$ cat src/rtl/key_input_conditioner.sv
// key_input_conditioner: synchronises and debounces the active-low board KEY buttons,
// then re-times them to game_tick so that even a press shorter than one tick is seen.
module key_input_conditioner #(
    parameter int NUM_KEYS        = 4,
    parameter int DEBOUNCE_CYCLES = 500000,
    parameter int CNT_W           = 19,
    parameter bit LR_CANCEL       = 1'b1
) (
    input  logic                clk,
    input  logic                rst,
    input  logic [NUM_KEYS-1:0] KEY,
    input  logic                game_tick,
    output logic [NUM_KEYS-1:0] key_held,
    output logic                move_right,
    output logic                jump,
    output logic                move_left,
    output logic                jump_press,
    output logic                any_input_level
);

    localparam logic [CNT_W-1:0] CNT_MAX = CNT_W'(DEBOUNCE_CYCLES - 1);

    logic [NUM_KEYS-1:0] sync1;
    logic [NUM_KEYS-1:0] sync2;
    logic [NUM_KEYS-1:0] pressed_sync;
    logic [NUM_KEYS-1:0] stable;
    logic [NUM_KEYS-1:0] stable_d;
    logic [NUM_KEYS-1:0] rise;
    logic [NUM_KEYS-1:0] press_seen;
    logic [CNT_W-1:0]    cnt [NUM_KEYS];
    logic                lr_both;

    // Reset to the released level so a reset never looks like a press.
    always_ff @(posedge clk or negedge rst) begin
        if (!rst) begin
            sync1 <= '1;
            sync2 <= '1;
        end else begin
            sync1 <= KEY;
            sync2 <= sync1;
        end
    end

    assign pressed_sync = ~sync2;

    // A new level must persist for DEBOUNCE_CYCLES consecutive clocks; any bounce restarts it.
    always_ff @(posedge clk or negedge rst) begin
        if (!rst) begin
            stable <= '0;
            for (int i = 0; i < NUM_KEYS; i++) begin
                cnt[i] <= '0;
            end
        end else begin
            for (int i = 0; i < NUM_KEYS; i++) begin
                if (pressed_sync[i] == stable[i]) begin
                    cnt[i] <= '0;
                end else if (cnt[i] == CNT_MAX) begin
                    stable[i] <= pressed_sync[i];
                    cnt[i]    <= '0;
                end else begin
                    cnt[i] <= cnt[i] + CNT_W'(1);
                end
            end
        end
    end

    assign rise = stable & ~stable_d;

    // A rise coinciding with game_tick is folded into this tick's sample, not the next one.
    always_ff @(posedge clk or negedge rst) begin
        if (!rst) begin
            stable_d   <= '0;
            press_seen <= '0;
            key_held   <= '0;
            jump_press <= 1'b0;
        end else begin
            stable_d <= stable;
            if (game_tick) begin
                press_seen <= '0;
                key_held   <= stable | press_seen | rise;
                jump_press <= press_seen[1] | rise[1];
            end else begin
                press_seen <= press_seen | rise;
            end
        end
    end

    assign lr_both         = LR_CANCEL && key_held[0] && key_held[2];
    assign move_right      = key_held[0] & ~lr_both;
    assign move_left       = key_held[2] & ~lr_both;
    assign jump            = key_held[1];
    assign any_input_level = |key_held[2:0];

endmodule

$ cat config.mk
export PLATFORM = ihp-sg13g2
export DESIGN_NAME = key_input_conditioner
export DESIGN_NICKNAME = d
export VERILOG_FILES = /design/src/rtl/key_input_conditioner.sv
export SDC_FILE = /design/constraint.sdc
export NUM_CORES = 1
export LEC_CHECK = 0
export BUFFER_PORTS_ARGS = -buffer_cell sg13g2_buf_2
export CAP_MARGIN = 20
export CORE_MARGIN = 20
export CORE_UTILIZATION = 57
export DETAILED_ROUTE_END_ITERATION = 6
export GPL_ROUTABILITY_DRIVEN = 1
export PLACE_DENSITY_LB_ADDON = 0.1
export SLEW_MARGIN = 20
export SYNTH_ARGS = -nofsm -noshare
export SYNTH_HDL_FRONTEND = slang
export SYNTH_SLANG_ARGS = --single-unit
$ cat constraint.sdc
create_clock -name clk -period 1.5 [get_ports clk]
set_input_delay 0.225 -clock clk [delete_from_list [all_inputs] [get_ports clk]]
set_output_delay 0.225 -clock clk [all_outputs]
set_load 0.05 [all_outputs]
==> Word level (Yosys, flattened, before mapping) <==
Index checks and enable logic that the tools add are counted.
{ "totals": {"reg_bits": 101, "in_bits": 7, "out_inout_bits": 9, "wordCells": 55} }
{ "op_classes": {"n_addsub": 4, "eq_ne": 8, "muxes": 9, "n_bitwise": 14, "reduce_logical": 6} }
{ "ops": {"columns": ["op", "n"], "rows": [
  ["two-way mux 19 bit", 8],
  ["adder 19 x 1 -> 19 bit, second input constant", 4],
  ["equality test 19 bit, second input constant", 4],
  ["OR 4 bit", 3],
  ["NOT 4 bit", 2],
  ["AND reduction 2 bit", 4],
  ["NOT 1 bit", 5],
  ["AND 4 bit", 1],
  ["equality test 1 bit", 4],
  ["two-way mux 4 bit", 1],
  ["OR reduction 3 bit", 1],
  ["AND 1 bit", 2],
  ["logical AND 1 bit", 1],
  ["OR 1 bit", 1]
]} }

==> Depth between registers and ports, before layout <==
Gate-level depths: netlist (run 1).
{ "logic_depth": {"word_depth": 4, "mapped_depth": 7} }

==> Worst setup path after synthesis (run 1) <==
No wires, ideal clock.
{ "synth_timing": {"kind": "register to register", "startpoint": "register cnt[57] (netlist name)", "endpoint": "register cnt[75] (netlist name)", "setup_ps": 122, "arrival_ps": 941, "slack_ps": 437, "stages_incl_launch_ff": 8, "path_buffers": 3, "period_less_slack_ps": 1063, "path_cell_list": "dfrbpq_1 > buf_8 > nand4_1 > buf_4 > or4_1 > buf_2 > or3_1 > a21oi_2"} }
{ "synth_between": {"elab_chain_cells": 3, "elab_cells_between_ends": 4, "cone_classes": "add/sub: 1; eq/ne: 1; mux: 2"} }
{ "synth_rtl": {"columns": ["item", "line", "rtl"], "rows": [
  ["start, declared", "30", "logic [CNT_W-1:0] cnt [NUM_KEYS];"],
  ["start signal, assigned by index", "61", "cnt[i] <= cnt[i] + CNT_W'(1);"],
  ["adder 19 x 1 -> 19 bit / equality test 19 bit (equally long branches)", "61, 57", null],
  ["two-way mux 19 bit (*)", "57", "end else if (cnt[i] == CNT_MAX) begin"],
  ["two-way mux 19 bit (*)", "55", "if (pressed_sync[i] == stable[i]) begin"]
]} }
Every way passes the cells marked *; elsewhere a longest branch is shown, timed or not.
A chain may end at the register's enable or synchronous reset.

==> Worst setup path after layout (run 1) <==
{ "layout_timing": {"startpoint": "register cnt[6] (netlist name)", "endpoint": "register cnt[18] (netlist name)"} }
The elaborated chain is that of the path after synthesis.

==> out/qor.yml, run 1 <==
status: "finished with violations"
violations: "max-fanout violations"
dp_slack_ns: 0.319
holdWs_ns: 0.0692
areaGrowthSynthToFinish_pct: 4.62
synthesis.area_sq_um: 8870
final_area_sq_um: 9280
drv_fanout: 1
powerDensity_nw_per_um2: 568
wl_per_cell_um: 21.4
wl_metal3_mm: 4.98
placement_rows: 32
synth-seq-cells: 101
whs_endpoint: "press_seen[1]"
netlist_instances: 482
clk_latency_ns: 0.33
setup_slack_ns: 0.299
maxSlewHeadroom_pct: 86.8
worst-path-max-fanout: 5
grt_pass1_vias: 3315
reg2reg_from: "cnt[6]"
dr.pass1.iters: 4
yosysSeqAreaShare_pct: 55.8
pwr-share-comb_pct: 2.1
track_usage_pct: 6.00
worstMarginPinSlew_ns: 0.331
postCtsSetupRepairBufs: 0
timing.rr.end: "cnt[18]"
r2r_cells: 4
metal2_length_mm: 6.02
wl_metal4_um: 99
tap_cells: 0
cp-end-kind: "flip-flop"
placed_area_sq_um: 8760
criticalPathCategory: "reg -> reg"
finalSetupViolations: 0
drive_gt1_share_pct: 7.90
rsz0062_at_grt: "no"
holdCritPathClass: "in -> reg"
totalWireLength_mm: 11.1
n_antenna_cell: 0
ctsHoldBuffers: 4
period_minus_slack_ns: 1.20
vias_per_cell: 6.20
numPortBuffers: 15
avgSynthCellArea_sq_um: 18.4
drc: 0
clockPowerShare_pct: 27.8
tritoncts: "built"
grt_first_pass_wirelength_mm: 19.4
peakVddDrop_mv: 6.47
yosysWarnings: 1
dieArea_sq_um: 27100
tns_ns: 0
die_x_um: 165
maxCapViolCount: 0
post-dp-hpwl_mm: 8.16
p_seq_share_pct: 70.1
post_cts_resize_count: 0
power_switching_uw: 736
cts.sinks: 101
period_share_pct: 80.1
postRouteAntennaNets: 0
synth.distinct_cells: 27
synth_nets: 489
clk_path_buf_depth: 2
gp_congestion: 0.470
hold_start: "game_tick"
start_kind: "flip-flop"
initial_utilization_pct: 59.0
fin_skew_ns: 0.00390
antenna_found_initial: 0
r2r_slack_ns: 0.30
vias: 3219
htree_levels: 4
drv_slew: 0
nNetsFinal: 517
drt_iter0_markers: 137
fmax_mhz: 832
sw_frac_of_total_pct: 14.0
die_h_um: 165
arrival_ns: 1.40
p_leak_nw: 399
worstHoldPathCells: 2
path_clk_slew_ns: 0.04
internal_power_mw: 4.54
cts-root-buf: "buf_4"
total_power_mw: 5.27
grt_max_degree: 17
hold_violations: 0
ioPinCount: 16
coreArea_sq_um: 15000
grt_overflow: 0
cts_made_buffers: 17
crit_required_ns: 1.70
cells in the mapped netlist, drive strengths merged:
cell type | instances | area [sq um]
a21o | 3 | 38.1
a21oi | 13 | 129
and3 | 1 | 12.7
and4 | 7 | 102
buf | 40 | 477
dfrbpq | 101 | 4950
inv | 25 | 136
mux2 | 5 | 90.7
nand2 | 21 | 152
nand2b | 6 | 54.4
nand3 | 17 | 154
nand3b | 1 | 12.7
nand4 | 24 | 261
nor2 | 80 | 581
nor2b | 7 | 63.5
nor3 | 12 | 109
nor4 | 24 | 272
o21ai | 17 | 154
or3 | 7 | 88.9
or4 | 4 | 58.1
xnor2 | 46 | 668
xor2 | 21 | 305
worst max-delay path, cell delays in order, from the launching register on:
cell,delay (ns)
dfrbpq_1,0.23
nand4_1,0.27
or4_1,0.33
or3_1,0.16
a21oi_1,0.09
per-stage QoR:
step                      util [%]  std cells
after floorplan                  -        482
after global placement        58.3        487
after detailed placement      58.3        487
after CTS                     61.7        519
after global routing          61.7        519
final                         61.7        519
layout make-up:
cell class | count | area [sq um]
fillers | 775 | 5760
repair buffers | 49 | 435
inverters | 25 | 136
flip-flops and latches | 101 | 4950
clock buffers | 17 | 392
clock inverters | 11 | 59.9
multi-input cells | 316 | 3310
cell usage in the layout, fill, tap and decap left out, drive strengths merged:
cell         instances
nor2                80
nor4                24
a21oi               13
xor2                21
nand2               21
o21ai               17
buf                 62
nor3                12
or4                  4
nand3               17
nand2b               6
nand4               24
mux2                 5
and3                 1
or3                  7
nand3b               1
nor2b                7
and4                 7
dlygate4sd3          4
dfrbpq             101
a21o                 3
inv                 36
xnor2               46
how the worst max path moves through the flow:
stage               startpoint       to  slack [ns]  cells past startpoint
finish                  cnt[6]  cnt[18]        0.30                      4
global placement       cnt[28]  cnt[37]        0.36                      4
global route           cnt[19]  cnt[31]        0.16                      5
detailed placement     cnt[19]  cnt[31]        0.32                      5
CTS                    cnt[19]  cnt[31]        0.31                      5
floorplan              cnt[57]  cnt[75]        0.44                      7
layer usage:
layer   GRT usage, %  share of wire [%]  up-vias
Metal3          9.66                 45       31
Metal1             -                  -     1760
Metal4             0               0.89        0
Metal5             0                  0        -
Metal2          14.9                 54     1428
logic make-up after synthesis:
logic type	Yosys count	share of synthesized area, %
AO/OA/AOI/OAI	33	3.62
buffers and inverters	65	6.92
AND/OR/NAND/NOR	211	21.7
flip-flops	101	55.8
multiplexers	5	1.02
XOR/XNOR	67	11.0
sequential cells by signal (all words and copies together) (netlist names):
register and count:
cnt 76, press_seen 4, stable_d 4, stable 4, key_held 4, jump_press 1, sync1 4, sync2 4
power groups by stage:
stage / clock network, mW / registers [mW] / logic, mW
detailed placement: 0 / 3.74 / 0.108
global placement: 0 / 3.73 / 0.106
global route: 1.60 / 3.69 / 0.125
CTS: 1.50 / 3.69 / 0.116
floorplan: 0 / 3.73 / 0.0615
finish: 1.47 / 3.70 / 0.112
No activity file was read; power rests on OpenSTA's default activity.
==> run 2: changes to the inputs <==
--- a/config.mk
+++ b/config.mk
@@ -5,10 +5,11 @@
 export SDC_FILE = /design/constraint.sdc
 export NUM_CORES = 1
 export LEC_CHECK = 0
+export ABC_AREA = 1
 export BUFFER_PORTS_ARGS = -buffer_cell sg13g2_buf_2
 export CAP_MARGIN = 20
 export CORE_MARGIN = 20
-export CORE_UTILIZATION = 57
+export CORE_UTILIZATION = 54
 export DETAILED_ROUTE_END_ITERATION = 6
 export GPL_ROUTABILITY_DRIVEN = 1
 export PLACE_DENSITY_LB_ADDON = 0.1
==> constraint.sdc (replaced) <==
create_clock -name clk -period 1.1 [get_ports clk]
set_input_delay 0.165 -clock clk [delete_from_list [all_inputs] [get_ports clk]]
set_output_delay 0.165 -clock clk [all_outputs]
set_load 0.05 [all_outputs]
==> out/qor.yml, run 2 <==
antenna_found_initial: 0  # unchanged
vias: 3526  # was 3,219
tap_cells: 0  # unchanged
dr.pass1.iters: 4  # unchanged
worstMarginPinSlew_ns: 0.228  # was 0.331 ns
numPortBuffers: 15  # unchanged
synth-seq-cells: 101  # unchanged
synth_top_area_cell: "dfrbpq_1"  # unchanged
synth_nets: 470  # was 489
drv_slew: 0  # unchanged
arrival_ns: 1.85  # was 1.40 ns
p_leak_nw: 302  # was 399 nW
cp-endpoint: "cnt[35]"  # was cnt[18]
drv_fanout: 1  # unchanged
tritoncts: "built"  # unchanged
clk_path_buf_depth: 2  # unchanged
hold_violations: 0  # unchanged
avgSynthCellArea_sq_um: 17.2  # was 18.4 sq um
grt_pass1_vias: 3669  # was 3,315
rsz0062_at_grt: "yes"  # was no
fill_cells: 648  # was 775
synth-main-ff-cell: "dfrbpq_1"  # unchanged
postRouteAntennaNets: 0  # unchanged
grt_max_degree: 17  # unchanged
grt_overflow: 0  # unchanged
maxSlewHeadroom_pct: 90.9  # was 86.8%
reg2reg_from: "cnt[19]"  # was cnt[6]
period_minus_slack_ns: 1.63  # was 1.20 ns
holdCritPathClass: "in -> async"  # was in -> reg
initial_utilization_pct: 56.1  # was 59.0%
status: "finished with violations"  # unchanged
start_kind: "flip-flop"  # unchanged
synthesis.area_sq_um: 7960  # was 8870 sq um
criticalPathCategory: "reg -> reg"  # unchanged
powerDensity_nw_per_um2: 702  # was 568 nW/um^2
period_share_pct: 148  # was 80.1%
worst-path-max-fanout: 3  # was 5
cts.sinks: 101  # unchanged
synth_area_leaders: "dfrbpq_1 (62%), nor2_1 (8.6%), nor3_1 (8.4%), inv_1 (4.8%), nand2_1 (2.7%)"  # was dfrbpq_1 (56%), xnor2_1 (7.5%), nor2_1 (6.5%), xor2_1 (3.4%), nand4_1 (2.9%)
gp_congestion: 0.485  # was 0.470
path_clk_slew_ns: 0.04  # about the same
areaGrowthSynthToFinish_pct: 30.3  # was 4.62%
crit_required_ns: 1.32  # was 1.70 ns
netlist.area_leader.share_pct: 62.2  # was 55.8%
vias_per_cell: 5.42  # was 6.20
htree_levels: 4  # unchanged
drc: 0  # unchanged
timing.rr.end: "cnt[35]"  # was cnt[18]
n_antenna_cell: 0  # unchanged
die_x_um: 161  # was 165 um
die_h_um: 161  # was 165 um
placed_area_sq_um: 9040  # was 8760 sq um
crit_path_start: "cnt[19]"  # was cnt[6]
peakVddDrop_mv: 9.67  # was 6.47 mV
final_area_sq_um: 10400  # was 9280 sq um
final_util_pct: 73.2  # was 61.7%
synth.distinct_cells: 27  # unchanged
cts-root-buf: "buf_4"  # unchanged
cp-end-kind: "flip-flop"  # unchanged
cts_made_buffers: 17  # unchanged
maxCapViolCount: 0  # unchanged
nNetsFinal: 648  # was 517
largest_reg_flops: 76  # unchanged
top_register: "cnt"  # unchanged
violations: "max-fanout violations, negative setup slack"  # was max-fanout violations
yosysMostFrequentCell: "dfrbpq_1"  # unchanged
clk_latency_ns: 0.34  # was 0.33 ns
r2r_cells: 14  # was 4
final_common_cell: "buf_1"  # was dfrbpq_1
finalSetupViolations: 43  # was 0
track_usage_pct: 6.75  # was 6.00%
drt_iter0_markers: 167  # was 137
grt_first_pass_wirelength_mm: 21.0  # was 19.4 mm
ioPinCount: 16  # unchanged
yosysWarnings: 1  # unchanged
post-dp-hpwl_mm: 8.50  # was 8.16 mm
final_cell_mix: "buf_1 (110), dfrbpq_1 (89), nor2_1 (71)"  # was dfrbpq_1 (101), nor2_1 (80), xnor2_1 (46)
setup_slack_ns: -0.529  # was 0.299 ns
yosysSeqAreaShare_pct: 62.2  # was 55.8%
dieArea_sq_um: 26000  # was 27,100 sq um
placement_rows: 31  # was 32
fmax_mhz: 614  # was 832 MHz
r2r_slack_ns: -0.53  # was 0.30 ns
synthTopCellsByCount: "dfrbpq_1 (101), nor2_1 (94), nor3_1 (74)"  # was dfrbpq_1 (101), nor2_1 (80), xnor2_1 (46)
fin_skew_ns: 0.00351  # was 0.00390 ns
wl_per_cell_um: 19.5  # was 21.4 um
totalWireLength_mm: 12.6  # was 11.1 mm
drive_gt1_share_pct: 30.6  # was 7.90%
coreArea_sq_um: 14200  # was 15,000 sq um
netlist_instances: 463  # was 482
==> run 2: how the worst min path moves through the flow <==
stage               endpoint  slack [ns]
global placement    sync2[2]        0.18
detailed placement  sync2[0]        0.18
floorplan           sync2[0]        0.18
CTS                 sync1[3]        0.15
global route        sync1[3]        0.16
finish              sync1[3]        0.16
==> run 2: routing by layer <==
| metal | wire length, um | share of wire [%] | vias up | track usage [%] |
|---|---|---|---|---|
| Metal1 | - | - | 1943 | - |
| Metal2 | 7530 | 60 | 1532 | 18.6 |
| Metal3 | 4880 | 39 | 51 | 9.54 |
| Metal4 | 233 | 1.8 | 0 | 0 |
| Metal5 | 0 | 0 | - | 0 |
==> run 2: repair_timing <==
action                                  CTS  global route
pin swaps                                16            34
hold endpoints to repair                  5             0
resized for setup                        36            99
hold buffers                              5             0
endpoints found under the setup margin   39            58
setup buffers                            42            28
==> run 2: critical path, cell delays in order, from the launching register on <==
cell and delay [ns]:
dfrbpq_2 0.19, nand3_1 0.12, nor2b_2 0.09, nand2_2 0.07, nor2b_2 0.07, nand2_2 0.06, nor2_2 0.09, nand2_2 0.07
nor4_2 0.18, nand2_2 0.13, nor2_2 0.10, nand2_2 0.11, nor2_2 0.10, buf_1 0.10, nor3_2 0.04
==> run 2: where the power goes <==
group	switching, mW	internal [mW]
Clock	0.879	1.13
Sequential	0.0189	5.01
Combinational	0.152	0.0891
==> run 2: layout make-up <==
class	instances	area, sq um	share of cell area, %
multi-input combinational	284	2960	28.6
clock buffer	17	392	3.78
sequential	101	4970	47.9
inverter	72	464	4.48
clock inverter	11	59.9	0.577
timing repair buffer	165	1520	14.6
==> run 2: kinds of logic after synthesis <==
kind of cell	count (synthesis)	synth area share [%]
AOI/OAI and AO/OA	12	1.41
xor gates and xnor gates	5	0.912
buffers and inverters	78	5.65
DFF	101	62.2
muxes	5	1.14
and+or+nand+nor	262	28.7
==> run 2: metrics by stage <==
step | hold slack, ns | TNS (ns) | total power [mW] | setup slack [ns] | std cells
after CTS | 0.153 | -10.83 | 7.31 | -0.420 | 660
after floorplan | 0.184 | -7.63 | 5.16 | -0.442 | 463
final | 0.160 | -12.01 | 7.28 | -0.529 | 650
after global routing | 0.155 | -17.45 | 7.48 | -0.653 | 650
after global placement | 0.184 | -7.13 | 5.29 | -0.315 | 595
after detailed placement | 0.184 | -8.89 | 5.30 | -0.416 | 595
